$ cat config.mk
export PLATFORM = ihp-sg13g2
export DESIGN_NAME = led_arbiter
export DESIGN_NICKNAME = d
export VERILOG_FILES = /design/src/rtl/led_arbiter_pkg.sv /design/src/rtl/led_arbiter_blink_gen.sv /design/src/rtl/led_arbiter.sv
export SDC_FILE = /design/constraint.sdc
export NUM_CORES = 1
export LEC_CHECK = 0
export ABC_CLOCK_PERIOD_IN_PS = 1770
export BUFFER_PORTS_ARGS = -buffer_cell sg13g2_buf_2
export CAP_MARGIN = 20
export CORE_MARGIN = 22
export CORE_UTILIZATION = 45
export DETAILED_ROUTE_END_ITERATION = 6
export GPL_TIMING_DRIVEN = 1
export PLACE_DENSITY_LB_ADDON = 0.3
export SLEW_MARGIN = 20
export SYNTH_ARGS = -nofsm -noshare
export SYNTH_HDL_FRONTEND = slang
export SYNTH_SLANG_ARGS = --single-unit
$ cat constraint.sdc
create_clock -name i_clk -period 1.77 [get_ports i_clk]
set_clock_uncertainty 0.15 [all_clocks]
set_input_delay 0.0885 -clock i_clk [delete_from_list [all_inputs] [get_ports i_clk]]
set_output_delay 0.0885 -clock i_clk [all_outputs]
set_load 0.03 [all_outputs]
$ cat src/rtl/led_arbiter_pkg.sv
`default_nettype none
// +-----------------------------------------------------------------------+
// | led_arbiter_pkg : shared encodings for the RGB LED arbiter            |
// | Rev 1.0                                                               |
// +-----------------------------------------------------------------------+
package led_arbiter_pkg;

  localparam logic [0:0] c_st_idle  = 1'b0;
  localparam logic [0:0] c_st_grant = 1'b1;

  // Bit positions of each colour within a 3-bit {r,g,b} field.
  localparam int c_rgb_r = 2;
  localparam int c_rgb_g = 1;
  localparam int c_rgb_b = 0;

  localparam int c_stb_rate_hz = 46_875;

endpackage
`default_nettype wire

$ cat src/rtl/led_arbiter_blink_gen.sv
`default_nettype none
// +-----------------------------------------------------------------------+
// | led_arbiter_blink_gen : strobe-driven blink half-period counter       |
// | Rev 1.0                                                               |
// +-----------------------------------------------------------------------+
module led_arbiter_blink_gen #(
  parameter int BLINK_HALF = 23_437
) (
  input  logic i_clk,
  input  logic i_rst_n,
  input  logic i_stb,
  input  logic i_clr,
  output logic o_phase_nxt
);

  localparam int c_cnt_w = (BLINK_HALF > 1) ? $clog2(BLINK_HALF) : 1;
  localparam logic [c_cnt_w-1:0] c_last = c_cnt_w'(BLINK_HALF - 1);

  logic [c_cnt_w-1:0] r_cnt;
  logic [c_cnt_w-1:0] w_cnt_nxt;
  logic               r_phase;
  logic               w_phase_nxt;

  // Clear beats the strobe so a fresh grant always starts a full lit half.
  always_comb begin
    w_cnt_nxt   = r_cnt;
    w_phase_nxt = r_phase;
    if (i_clr) begin
      w_cnt_nxt   = '0;
      w_phase_nxt = 1'b1;
    end else if (i_stb) begin
      if (r_cnt == c_last) begin
        w_cnt_nxt   = '0;
        w_phase_nxt = ~r_phase;
      end else begin
        w_cnt_nxt = r_cnt + 1'b1;
      end
    end
  end

  always_ff @(posedge i_clk) begin
    if (!i_rst_n) begin
      r_cnt   <= '0;
      r_phase <= 1'b1;
    end else begin
      r_cnt   <= w_cnt_nxt;
      r_phase <= w_phase_nxt;
    end
  end

  assign o_phase_nxt = w_phase_nxt;

endmodule
`default_nettype wire

$ cat src/rtl/led_arbiter.sv
`default_nettype none
// +-----------------------------------------------------------------------+
// | led_arbiter : fixed-priority RGB LED sharing with hold and blink      |
// | Rev 1.0                                                               |
// +-----------------------------------------------------------------------+
module led_arbiter
  import led_arbiter_pkg::*;
#(
  parameter int N_REQ      = 4,
  parameter int HOLD       = 8,
  parameter int BLINK_HALF = 23_437
) (
  input  logic               i_clk,
  input  logic               i_rst_n,
  input  logic               i_stb,
  input  logic [N_REQ-1:0]   i_req,
  input  logic [3*N_REQ-1:0] i_rgb,
  input  logic [N_REQ-1:0]   i_blink,
  output logic [N_REQ-1:0]   o_gnt,
  output logic               o_led_r,
  output logic               o_led_g,
  output logic               o_led_b,
  output logic               o_busy
);

  localparam int c_idx_w  = (N_REQ > 1) ? $clog2(N_REQ) : 1;
  localparam int c_hold_w = (HOLD > 0) ? $clog2(HOLD + 1) : 1;

  logic [0:0]          r_state;
  logic [0:0]          w_state_nxt;
  logic [c_idx_w-1:0]  r_own;
  logic [c_idx_w-1:0]  w_own_nxt;
  logic [c_idx_w-1:0]  w_win;
  logic [c_hold_w-1:0] r_hold;
  logic                w_any;
  logic                w_reload;
  logic                w_blink_clr;
  logic                w_phase_nxt;
  logic                w_lit;
  logic [2:0]          w_rgb_sel;
  logic [2:0]          r_led;
  logic [N_REQ-1:0]    r_gnt;

  always_comb begin
    w_win = '0;
    for (int k = N_REQ - 1; k >= 0; k--) begin
      if (i_req[k]) w_win = c_idx_w'(k);
    end
  end

  assign w_any = |i_req;

  // Release by the owner is never gated by the hold counter; only preemption is.
  always_comb begin
    w_state_nxt = r_state;
    w_own_nxt   = r_own;
    w_reload    = 1'b0;
    case (r_state)
      c_st_idle: begin
        if (w_any) begin
          w_state_nxt = c_st_grant;
          w_own_nxt   = w_win;
          w_reload    = 1'b1;
        end
      end
      c_st_grant: begin
        if (!w_any) begin
          w_state_nxt = c_st_idle;
        end else if (!i_req[r_own] || (r_hold == '0 && w_win < r_own)) begin
          w_own_nxt = w_win;
          w_reload  = 1'b1;
        end
      end
      default: w_state_nxt = c_st_idle;
    endcase
  end

  always_ff @(posedge i_clk) begin
    if (!i_rst_n) begin
      r_hold <= '0;
    end else if (w_reload) begin
      r_hold <= c_hold_w'(HOLD);
    end else if (i_stb && r_hold != '0) begin
      r_hold <= r_hold - 1'b1;
    end
  end

  assign w_blink_clr = w_reload || (w_state_nxt == c_st_idle);

  led_arbiter_blink_gen #(
    .BLINK_HALF (BLINK_HALF)
  ) u_blink (
    .i_clk       (i_clk),
    .i_rst_n     (i_rst_n),
    .i_stb       (i_stb),
    .i_clr       (w_blink_clr),
    .o_phase_nxt (w_phase_nxt)
  );

  // Colour is taken from the next owner so grant and colour change together.
  assign w_rgb_sel = i_rgb[3*int'(w_own_nxt) +: 3];
  assign w_lit     = !i_blink[w_own_nxt] || w_phase_nxt;

  always_ff @(posedge i_clk) begin
    if (!i_rst_n) begin
      r_state <= c_st_idle;
      r_own   <= '0;
      r_gnt   <= '0;
      r_led   <= '0;
    end else begin
      r_state <= w_state_nxt;
      r_own   <= w_own_nxt;
      if (w_state_nxt == c_st_grant) begin
        r_gnt <= N_REQ'(1) << w_own_nxt;
        r_led <= w_rgb_sel & {3{w_lit}};
      end else begin
        r_gnt <= '0;
        r_led <= '0;
      end
    end
  end

  assign o_gnt   = r_gnt;
  assign o_led_r = r_led[c_rgb_r];
  assign o_led_g = r_led[c_rgb_g];
  assign o_led_b = r_led[c_rgb_b];
  assign o_busy  = (r_state == c_st_grant);

endmodule
`default_nettype wire

==> parameters.txt, run 1 <==
Parameter                              Value

Floorplanning
  X dimension of the die    128 µm
  Rows    22
  Initial Util    roughly 46%
  Core Region    slightly below 7000 µm²
  Top Ports    31
  Die area    between 15000 and 20000 µm²
  Well-tap cell count    0
  Die height    between 100 and 150 µm

Routing
  Metal3 wire length    roughly 2400 µm
  Number of vias in the routed layout    approximately 1500
  Routed vias/inst    approximately 5.2
  Post-DR wirelength/cell    approximately 20 µm
  Antenna-violating nets left    0
  Metal2 wire length    ~3200 µm
  Total wirelength of the detailed-routed design    ~5700 µm
  Iteration-0 DRC Markers    between 50 and 60
  Residual DRC    0
  Detailed-routing iteration count for the pre-antenna-repair pass    4
  Metal4 Routed Length    87 µm

Synth
  Number of distinct library cells after synthesis    28
  Cells after Synth    between 200 and 250
  Post-Synthesis Mean Instance Area    15.0 µm²
  Total of warnings raised by yosys    1
  Prevailing post-synth register cell    sg13g2_dfrbpq_1
  Post-synthesis sequential area ratio    a little under half
  FF+latch count, synth    30
  Post-Synthesis Cell Area    approximately 3200 µm²

Min path
  Hold path startpoint    i_blink[0]
  Number of instances on the worst hold path    3
  Path class of the lowest-slack min-delay path    input pin to flop
  Destination of the worst hold path    r_led[2]

Run status
  Status    complete, no violations

Pwr
  Power after layout    ~1.5 mW
  Leak pwr    206 nW
  Max IR drop VDD    1.11 mV
  Power density over the cells    between 300 and 400 nW/µm²

Job
  Max capacitance violation total    0

Critical path
  Required time worst endpoint    between 1.5 and 2 ns
  Worst Setup Start Kind    flop
  Number of buffer and inverter stages on the critical path    3
  R2R Setup Slk    between 0.1 and 0.15 ns
  CP Max Fanout    6
  Worst path max stage delay    between 0.2 and 0.25 ns
  R2R Path End    r_led[0]
  Count of cells along the worst register-to-register path    10
  Critical setup path kind    flop to flop
  Ordered list of cells on the worst path    nor4_2, buf_2, a22oi_1, o21ai_1, buf_2, buf_1, or2_1, a221oi_1, or2_1, a221oi_1
  Critical path's slowest cell    sg13g2_dfrbpq_1
  Crit path DAT    roughly 1.6 ns
  Capturing element type of the critical path    flop
  Startpoint of the most critical register-to-register path    r_hold[3]
  Top delay family on crit path    simple AND/OR/NAND/NOR gates

Clock network
  Maximum number of buffers from clock root to sink    2
  TritonCTS Buffers    9
  Clock transition time at the flip-flop clock pins of the worst setup and hold paths    approximately 0.040 ns
  Worst skew pair latency    about 0.21 ns
  Clk sink count    30
  CTS tree    done
  Root cell of the clock tree    sg13g2_buf_4
  H-tree depth    3

Timing
  Worst slack on hold paths    0.0609 ns
  Worst-case headroom to the max-slew limit    around nine tenths
  Maximum achievable frequency    between 500 and 600 MHz
  Unrepaired setup endpoints after global routing    no
  Final worst path period share    around 94%
  Transition time at the pin with the least slew margin    about 0.25 ns
  Minimum clock period after layout    between 1.5 and 2 ns
  Setup tns final    0 ns
  Final hold vios    0
  Worst setup slack after layout    between 0.1 and 0.15 ns
  Count of endpoints failing setup in the final report    0
  Max Transition Viols Final    0
  Max-fanout violation count    0

GRT
  Via count of the first global-routing pass    around 1600
  Overflow left after global routing    0
  Largest net degree at the start of global routing    9
  Tot GR Track Use    under 10%
  Antenna violations before repair    0
  Global-route wire length before repair    9240 µm

Final layout
  Number of inserted filler cells in the final layout    roughly 390
  End-of-flow core utilization    about 56%
  Number of antenna repair diodes    0
  Filler-free cell count of the finished design    between 200 and 300
  Finished layout cell area    roughly 3900 µm²
  Proportion of layout cells with a drive suffix above 1    about 16%
  Relative area change from synthesis to final layout    22.9%
  NumNets Final    314

Place
  Instance count after placement with tap cells included    about 270
  Routability cong.    about 0.52
  DP Wirelength    approximately 4500 µm
  Port buffer count    30
  Area after detailed placement    approximately 3700 µm²
  Place WS    roughly 0.0035 ns
cell usage after synthesis (7+ instances only):
library cell / instances / area [µm²]
sg13g2_dfrbpq_1: 30 / 1470
sg13g2_nor2_1: 23 / 167
sg13g2_a21oi_1: 20 / 181
sg13g2_nand2_1: 20 / 145
sg13g2_inv_1: 19 / 103
sg13g2_o21ai_1: 13 / 118
sg13g2_nor3_1: 12 / 109
sg13g2_a221oi_1: 10 / 145
sg13g2_xnor2_1: 9 / 131
sg13g2_buf_1: 8 / 58.1
sg13g2_xor2_1: 7 / 102
power by group:
| group | switching (mW) | internal, mW |
|---|---|---|
| combinational | 0.108 | 0.0790 |
| sequential | 0.00903 | 0.940 |
| clock | 0.152 | 0.189 |
worst max-delay path by stage:
stage	end	depth (start not counted)	startpoint
2_1_floorplan	r_led[0]	7	r_hold[3]
3_3_place_gp	r_led[0]	7	r_hold[3]
3_5_place_dp	r_led[1]	7	r_hold[3]
4_1_cts	r_led[1]	7	r_hold[3]
5_1_grt	r_led[0]	10	r_hold[3]
6_report	r_led[0]	10	r_hold[3]
sequential cells by signal, summed over array words and instances, names as in the netlist:
register and flops:
o_busy 1, o_gnt 4, r_hold 4, r_led 3
r_own 2, u_blink.r_cnt 15, u_blink.r_phase 1
cell families (layout without fill, tap and decap cells):
group                  count (synthesis)  after routing  synth area share [%]
AND/OR/NAND/NOR                       88             88                  23.8
AO/OA/AOI/OAI                         46             46                  15.2
flip-flops                            30             30                  46.3
buffers and inverters                 28             79                  5.37
XOR/XNOR                              16             16                  7.32
multiplexers                           2              2                  1.77
other                                  1             30                 0.229
layout make-up:
type / count / area (µm²) / area share (%)
Tie cell: 30 / 218 / 5.58
Timing Repair Buffer: 49 / 432 / 11.1
Multi-Input combinational cell: 152 / 1540 / 39.4
Sequential cell: 30 / 1470 / 37.7
Clock inverter: 2 / 10.9 / 0.279
Inverter: 19 / 103 / 2.65
Clock buffer: 9 / 131 / 3.35
tightest hold or removal path: stages:
cell	delay (ns)
sg13g2_buf_2	0.05
sg13g2_mux4_1	0.17
sg13g2_a221oi_1	0.08
placed cells by master, fill, tap and decap left out, types with 5 or more instances in the layout:
cell	netlist	routed
sg13g2_dfrbpq_1	30	30
sg13g2_buf_2	1	32
sg13g2_a21oi_1	20	19
sg13g2_nor2_1	23	22
sg13g2_buf_4	0	9
sg13g2_nor3_1	12	12
sg13g2_inv_1	19	21
sg13g2_nand3_1	6	6
sg13g2_xor2_1	7	7
sg13g2_nand2_1	20	20
sg13g2_buf_1	8	15
sg13g2_or2_1	5	5
sg13g2_o21ai_1	13	13
sg13g2_a221oi_1	10	10
sg13g2_xnor2_1	9	9
sg13g2_tiehi	1	30
sg13g2_nand2b_1	6	6
repair_timing:
item / CTS / global route
gates resized for setup: 1 / 3
endpoints found under the hold margin: 9 / 0
hold buffers: 2 / 0
setup buffers: 0 / 5
endpoints found under the setup margin: 3 / 5
gates cloned: 0 / 0
pin swaps: 0 / 2
metal layers:
| layer | GRT usage (%) | up-vias | share of wire [%] |
|---|---|---|---|
| Metal1 | - | 873 | - |
| Metal4 | 0 | 0 | 1.5 |
| Metal3 | 7.70 | 23 | 42 |
| Metal5 | 0 | - | 0 |
| Metal2 | 13.5 | 623 | 57 |
Power figures use the tool's default switching activity.
==> run 2, diff against run 1 <==
--- a/config.mk
+++ b/config.mk
@@ -13,6 +13,7 @@
 export DETAILED_ROUTE_END_ITERATION = 6
 export GPL_TIMING_DRIVEN = 1
 export PLACE_DENSITY_LB_ADDON = 0.3
+export SETUP_SLACK_MARGIN = 0.4
 export SLEW_MARGIN = 20
 export SYNTH_ARGS = -nofsm -noshare
 export SYNTH_HDL_FRONTEND = slang
==> run 2 against run 1 <==
Non-clock buffer count grew 18. Cell count grew 7.2%. Via count grew 7.2%. Critical path depth shrank 1. Critical path type unchanged. Worst hold slack lost 0.016 ns. Critical endpoint unchanged.
==> parameters.txt, run 2 (same netlist as run 1, synthesis figures left out) <==
Parameter                              Value

Run status
  Status    complete, no violations

Final layout
  Number of antenna repair diodes    0 (unchanged)
  Flip-flop count of the largest register, all copies and words added    15 (unchanged)
  Proportion of layout cells with a drive suffix above 1    22.8% (+6.9 points)
  Top library cells by usage in the layout, fill and taps aside    sg13g2_buf_2 (35), sg13g2_tiehi (30), sg13g2_buf_1 (27)
  Number of inserted filler cells in the final layout    386 (-2.0%)
  End-of-flow core utilization    60.8% (+4.6 points)
  Commonest non-fill, non-tap cell in the layout    sg13g2_buf_2
  Finished layout cell area    4220 µm² (+8.2%)
  Relative area change from synthesis to final layout    33.0%
  NumNets Final    332 (+5.7%)
  Register bank with the most flops    u_blink.r_cnt

Timing
  Final worst path period share    95.8% (+1.6 points)
  Transition time at the pin with the least slew margin    0.295 ns (+0.0406 ns)
  Final hold vios    0 (unchanged)
  Worst setup slack after layout    0.0736 ns (-0.0281 ns)
  Max Transition Viols Final    0 (unchanged)
  Count of endpoints failing setup in the final report    0 (unchanged)
  Max-fanout violation count    0 (unchanged)
  Minimum clock period after layout    1.70 ns (+0.0281 ns)
  Unrepaired setup endpoints after global routing    yes
  Maximum achievable frequency    589 MHz (-1.7%)
  Worst slack on hold paths    0.0445 ns (-0.0164 ns)
  Worst-case headroom to the max-slew limit    88.2% (-1.6 points)

Routing
  Iteration-0 DRC Markers    76 (+46%)
  Uppermost routed layer    Metal4
  Metal3 wire length    2250 µm (-5.1%)
  Routed vias/inst    5.22 (about the same)
  Total wirelength of the detailed-routed design    5870 µm (+2.9%)
  Number of vias in the routed layout    1628 (+7.2%)
  Antenna-violating nets left    0 (unchanged)
  Metal4 Routed Length    178 µm (+100%)
  Residual DRC    0 (unchanged)
  Post-DR wirelength/cell    18.8 µm (-4.0%)
  Metal2 wire length    3440 µm (+6.0%)
  Detailed-routing iteration count for the pre-antenna-repair pass    4 (unchanged)

Place
  Area after detailed placement    3730 µm² (+1.4%)
  Place WS    0.128 ns (+0.124 ns)
  DP Wirelength    4490 µm (-1.1%)
  Routability cong.    0.502 (-3.6%)
  Port buffer count    30 (unchanged)

Job
  Max capacitance violation total    0 (unchanged)

Clock network
  H-tree depth    3 (unchanged)
  Worst skew pair latency    0.21 ns (about the same)
  Maximum number of buffers from clock root to sink    2 (unchanged)
  Root cell of the clock tree    sg13g2_buf_4
  Clk sink count    30 (unchanged)
  Clock transition time at the flip-flop clock pins of the worst setup and hold paths    0.04 ns (about the same)
  CTS tree    done
  TritonCTS Buffers    9 (unchanged)

Pwr
  Leak pwr    189 nW (-8.2%)
  Power density over the cells    365 nW/µm² (-3.6%)
  Max IR drop VDD    2.02 mV (+82%)
  Power after layout    1.54 mW (+4.3%)

Floorplanning
  X dimension of the die    128 µm (unchanged)
  Initial Util    45.7% (unchanged)
  Well-tap cell count    0 (unchanged)
  Rows    22 (unchanged)
  Die area    16400 µm² (unchanged)
  Die height    128 µm (unchanged)
  Top Ports    31 (unchanged)
  Core Region    6950 µm² (unchanged)

Min path
  Destination of the worst hold path    r_hold[0]
  Number of instances on the worst hold path    5 (+2)
  Path class of the lowest-slack min-delay path    input pin to flop
  Hold path startpoint    i_stb

Critical path
  Crit path DAT    1.61 ns (+0.02 ns)
  R2R Path End    r_led[0]
  Critical setup path kind    flop to flop
  Ordered list of cells on the worst path    nor4_2, buf_2, a22oi_1, o21ai_1, buf_2, o21ai_1, o21ai_1, mux4_1, a221oi_1
  Number of buffer and inverter stages on the critical path    2 (-1)
  Required time worst endpoint    1.68 ns (about the same)
  Top delay family on crit path    compound AO/OA/AOI/OAI gates
  Count of cells along the worst register-to-register path    9 (-1)
  Critical path's slowest cell    sg13g2_mux4_1
  Most common cell type on the critical path    sg13g2_o21ai_1
  R2R Setup Slk    0.07 ns (-0.03 ns)
  Capturing element type of the critical path    flop
  Worst path max stage delay    0.31 ns (+0.10 ns)
  Startpoint of the most critical register-to-register path    r_hold[0]
  Worst Setup Start Kind    flop
  CP Max Fanout    5 (-1)

GRT
  Via count of the first global-routing pass    1643 (+2.6%)
  Tot GR Track Use    5.25% (+0.15 points)
  Largest net degree at the start of global routing    9 (unchanged)
  Global-route wire length before repair    9450 µm (+2.3%)
  Antenna violations before repair    0 (unchanged)
  Overflow left after global routing    0 (unchanged)
-- run 2: cell types whose count changed in the layout (fill, tap and decap cells not counted), sizes merged --
cell         previous run  this run
buf                    56        76
dlygate4sd3             2         3
-- run 2: per-layer routing --
| metal | GRT usage (%) | vias up |
|---|---|---|
| Metal5 | 0 | - |
| Metal4 | 0 | 0 |
| Metal3 | 7.48 | 41 |
| Metal2 | 14.4 | 672 |
| Metal1 | - | 915 |
-- run 2: final cells by class --
cell class / count / area [µm²] / area share, %
Clock buffer: 12 / 152 / 3.61
Inverter: 19 / 116 / 2.75
Multi-Input combinational cell: 152 / 1590 / 37.8
Sequential cell: 30 / 1480 / 35.0
Tie cell: 30 / 218 / 5.16
Timing Repair Buffer: 67 / 650 / 15.4
Clock inverter: 2 / 10.9 / 0.258
-- run 2: repair_timing --
| item | in CTS | in global routing |
|---|---|---|
| gates cloned | 0 | 0 |
| pin swaps | 12 | 11 |
| hold buffers | 3 | 0 |
| endpoints found under the hold margin | 9 | 0 |
| endpoints found under the setup margin | 23 | 29 |
| setup buffers | 12 | 10 |
| gates resized for setup | 10 | 15 |
-- run 2: report_power, final --
group | switching, mW | total, mW | internal [mW]
Combinational | 0.120 | 0.224 | 0.104
Clock | 0.158 | 0.366 | 0.208
Sequential | 0.00866 | 0.951 | 0.942
-- run 2: worst max-delay path by stage --
stage	to	depth (start not counted)	slack (ns)	startpoint
finish	r_led[0]	9	0.07	r_hold[0]
global route	r_led[0]	9	-0.03	r_hold[0]
CTS	r_led[1]	9	0.16	r_hold[2]
detailed placement	r_led[1]	7	0.13	r_hold[0]
global placement	r_led[0]	10	0.21	i_req[2]
floorplan	r_led[0]	7	0.05	r_hold[0]
-- run 2: tightest hold or removal path, stage by stage --
cell and delay (ns):
sg13g2_buf_2 0.08, sg13g2_inv_1 0.05, sg13g2_nand2_1 0.04, sg13g2_o21ai_1 0.05
sg13g2_nor2b_1 0.07
-- run 2: metrics by stage --
step,TNS [ns],cells
4_1_cts,0,302
6_report,0,312
2_1_floorplan,0,240
3_3_place_gp,0,273
5_1_grt,-0.0328,312
3_5_place_dp,0,273
==> run 3, diff against run 2 <==
--- a/config.mk
+++ b/config.mk
@@ -5,6 +5,7 @@
 export SDC_FILE = /design/constraint.sdc
 export NUM_CORES = 1
 export LEC_CHECK = 0
+export ABC_AREA = 1
 export ABC_CLOCK_PERIOD_IN_PS = 1770
 export BUFFER_PORTS_ARGS = -buffer_cell sg13g2_buf_2
 export CAP_MARGIN = 20
==> run 3 against run 2 <==
Synthesized area fell by 5.3%. Count of clock-buffer cells in the layout grew 2. Register-to-register slack improved by 0.09 ns. Clock power rose by 7.7%. Worst hold slack got worse by 0.027 ns. Combinational power is 4% higher. Sequential power is essentially flat. Critical path depth up 7. Total power increased by 2.5%. Via count up 7.3%. Core utilization grew 8.6 points. First-iteration DRC count is 17% higher.
==> parameters.txt, run 3 <==
Parameter                              Value

Place
  DP Wirelength    3960 µm (-12%)
  Routability cong.    0.541 (+7.8%)
  Port buffer count    30 (unchanged)

Floorplanning
  Top Ports    31 (unchanged)
  Rows    21 (-4.5%)
  Initial Util    46.4% (+0.72 points)
  Die height    126 µm (-1.8%)
  Die area    15800 µm² (-3.5%)
  Well-tap cell count    0 (unchanged)
  Core Region    6480 µm² (-6.7%)
  X dimension of the die    126 µm (-1.8%)

Timing
  Transition time at the pin with the least slew margin    0.178 ns (-0.117 ns)
  Minimum clock period after layout    1.61 ns (-0.0879 ns)
  Max-fanout violation count    0 (unchanged)
  Count of endpoints failing setup in the final report    0 (unchanged)
  Final worst path period share    90.9% (-5.0 points)
  Final hold vios    0 (unchanged)
  Max Transition Viols Final    0 (unchanged)
  Unrepaired setup endpoints after global routing    yes
  Worst-case headroom to the max-slew limit    92.9% (+4.7 points)
  Setup tns final    0 ns (unchanged)
  Maximum achievable frequency    622 MHz (+5.5%)

GRT
  Antenna violations before repair    0 (unchanged)
  Tot GR Track Use    5.66% (+0.41 points)
  Via count of the first global-routing pass    1646 (+0.18%)
  Largest net degree at the start of global routing    9 (unchanged)
  Overflow left after global routing    0 (unchanged)
  Global-route wire length before repair    9890 µm (+4.6%)

Critical path
  R2R Setup Slk    0.16 ns (+0.09 ns)
  Critical setup path kind    flop to flop
  R2R Path End    r_hold[2]
  Startpoint of the most critical register-to-register path    r_hold[1]
  Capturing element type of the critical path    flop
  Crit path DAT    1.55 ns (-0.06 ns)
  Count of cells along the worst register-to-register path    16 (+7)
  CP Max Fanout    2 (-3)
  Required time worst endpoint    1.72 ns (+0.04 ns)
  Worst Setup Start Kind    flop

Routing
  Detailed-routing iteration count for the pre-antenna-repair pass    4 (unchanged)
  Number of vias in the routed layout    1747 (+7.3%)
  Antenna-violating nets left    0 (unchanged)
  Routed vias/inst    4.89 (-6.2%)
  Residual DRC    0 (unchanged)
  Total wirelength of the detailed-routed design    6640 µm (+13%)
  Post-DR wirelength/cell    18.6 µm (-1.3%)
  Iteration-0 DRC Markers    89 (+17%)

Synth
  Number of distinct library cells after synthesis    26 (-7.1%)
  Post-Synthesis Mean Instance Area    14.1 µm² (-6.1%)
  Prevailing post-synth register cell    sg13g2_dfrbpq_1
  Cells after Synth    213 (+0.95%)
  Total of warnings raised by yosys    1 (unchanged)
  Post-synthesis sequential area ratio    48.9% (+2.6 points)
  Post-Synthesis Cell Area    3010 µm² (-5.3%)
  Library cell with the highest instance count after synthesis    sg13g2_nand2_1
  FF+latch count, synth    30 (unchanged)
  Dominant cells by area after synthesis    sg13g2_dfrbpq_1 (49%), sg13g2_nand2_1 (9.9%), sg13g2_nor2_1 (5.8%), sg13g2_nand3_1 (5.7%), sg13g2_inv_1 (5.1%)
  Biggest area consumer among synthesized cells    sg13g2_dfrbpq_1
  Leading post-synthesis cells by instance count    sg13g2_nand2_1 (41), sg13g2_dfrbpq_1 (30), sg13g2_inv_1 (28), sg13g2_nor2_1 (24), sg13g2_nand3_1 (19)
  Fraction of synthesized cell area taken by the top area cell type    48.9% (+2.6 points)

Min path
  Path class of the lowest-slack min-delay path    input pin to flop
  Hold path startpoint    i_stb
  Destination of the worst hold path    r_hold[2]
  Number of instances on the worst hold path    4 (-1)

Pwr
  Max IR drop VDD    3.75 mV (+86%)
  Power density over the cells    351 nW/µm² (-3.8%)
  Leak pwr    151 nW (-20%)

Final layout
  NumNets Final    375 (+13%)
  Register bank with the most flops    u_blink.r_cnt
  Flip-flop count of the largest register, all copies and words added    15 (unchanged)
  Relative area change from synthesis to final layout    49.5%
  End-of-flow core utilization    69.4% (+8.6 points)
  Commonest non-fill, non-tap cell in the layout    sg13g2_buf_1
  Proportion of layout cells with a drive suffix above 1    35.6% (+13 points)
  Number of inserted filler cells in the final layout    325 (-16%)
  Top library cells by usage in the layout, fill and taps aside    sg13g2_buf_1 (59), sg13g2_buf_2 (39), sg13g2_tiehi (30)
  Number of antenna repair diodes    0 (unchanged)

Clock network
  TritonCTS Buffers    9 (unchanged)
  Root cell of the clock tree    sg13g2_buf_4
  Clock transition time at the flip-flop clock pins of the worst setup and hold paths    0.04 ns (about the same)
  CTS tree    done
  Clk sink count    30 (unchanged)
  H-tree depth    3 (unchanged)
  Maximum number of buffers from clock root to sink    2 (unchanged)
  Worst skew pair latency    0.22 ns (about the same)

Job
  Max capacitance violation total    0 (unchanged)

Run status
  Status    complete, no violations
run 3: cell count changes in the layout (fill, tap and decap cells not counted), moves of 6 or more:
cell and change:
sg13g2_buf_1 +32, sg13g2_nand2_2 +21, sg13g2_nand3_1 +13, sg13g2_a21oi_1 -10, sg13g2_a221oi_1 -10, sg13g2_nand2_1 +10, sg13g2_nor3_2 +10, sg13g2_nor2_2 +9
sg13g2_nor3_1 -9, sg13g2_o21ai_1 -8, sg13g2_xnor2_1 -8, sg13g2_inv_2 +7, sg13g2_nor2b_2 +6
run 3: layer usage:
metal | GRT usage (%) | wire, µm | up-vias
Metal5 | 0 | 0 | -
Metal4 | 0 | 270 | 0
Metal3 | 8.17 | 2580 | 56
Metal2 | 15.4 | 3790 | 742
Metal1 | - | - | 949
run 3: through the flow:
| step | setup WS, ns | instances | hold slack (ns) | total power [mW] | instance area [µm²] |
|---|---|---|---|---|---|
| finish | 0.162 | 357 | 0.0177 | 1.58 | 4500 |
| global route | 0.0624 | 357 | 0.0162 | 1.64 | 4500 |
| CTS | 0.272 | 336 | 0.00299 | 1.54 | 4130 |
| detailed placement | 0.155 | 274 | 0.101 | 1.12 | 3510 |
| global placement | 0.199 | 274 | 0.0984 | 1.12 | 3510 |
| floorplan | 0.294 | 242 | 0.00746 | 1.07 | 3240 |
run 3: worst max-delay path by stage:
stage                   endpoint             start  cells past startpoint
5_1_grt                r_hold[2]         r_hold[1]                     16
6_report               r_hold[2]         r_hold[1]                     16
3_3_place_gp   u_blink.r_cnt[14]  u_blink.r_cnt[0]                     15
4_1_cts                 r_led[1]         r_hold[0]                     17
2_1_floorplan  u_blink.r_cnt[14]  u_blink.r_cnt[1]                     15
3_5_place_dp   u_blink.r_cnt[14]  u_blink.r_cnt[0]                     15
run 3: worst max-delay path, stage by stage (launching register included):
cell and delay [ns]:
sg13g2_dfrbpq_2 0.19, sg13g2_nor2_2 0.06, sg13g2_buf_1 0.07, sg13g2_buf_1 0.07, sg13g2_buf_2 0.08, sg13g2_buf_1 0.07, sg13g2_buf_1 0.07, sg13g2_buf_1 0.07
sg13g2_buf_1 0.06, sg13g2_buf_1 0.07, sg13g2_buf_1 0.08, sg13g2_buf_1 0.08, sg13g2_buf_1 0.07, sg13g2_buf_1 0.06, sg13g2_nand3_1 0.08, sg13g2_nand2b_1 0.11
sg13g2_a21oi_1 0.06
run 3: timing repair:
action	in CTS	in global routing
setup buffers	44	21
setup endpoints to repair	18	27
gates cloned	0	0
hold buffers	2	0
gates resized for setup	22	41
pin swaps	9	21
hold endpoints to repair	10	0
run 3: power by group:
part	switching, mW	internal [mW]
registers	0.00800	0.943
logic	0.128	0.105
clock network	0.173	0.221
run 3: kinds of logic after synthesis:
family	after synthesis	share of synthesized area, %
simple gates	132	38.1
buf+inv	32	6.58
flops	30	48.9
compound gates	14	4.28
xor+xnor	4	1.93
other cells	1	0.241
run 3: layout make-up:
class	instances	area, µm²	area share, %
Timing Repair Buffer	101	911	20.3
Clock buffer	14	167	3.71
Multi-Input combinational cell	150	1510	33.6
Inverter	30	200	4.44
Clock inverter	2	10.9	0.242
Tie cell	30	218	4.84
Sequential cell	30	1480	32.9
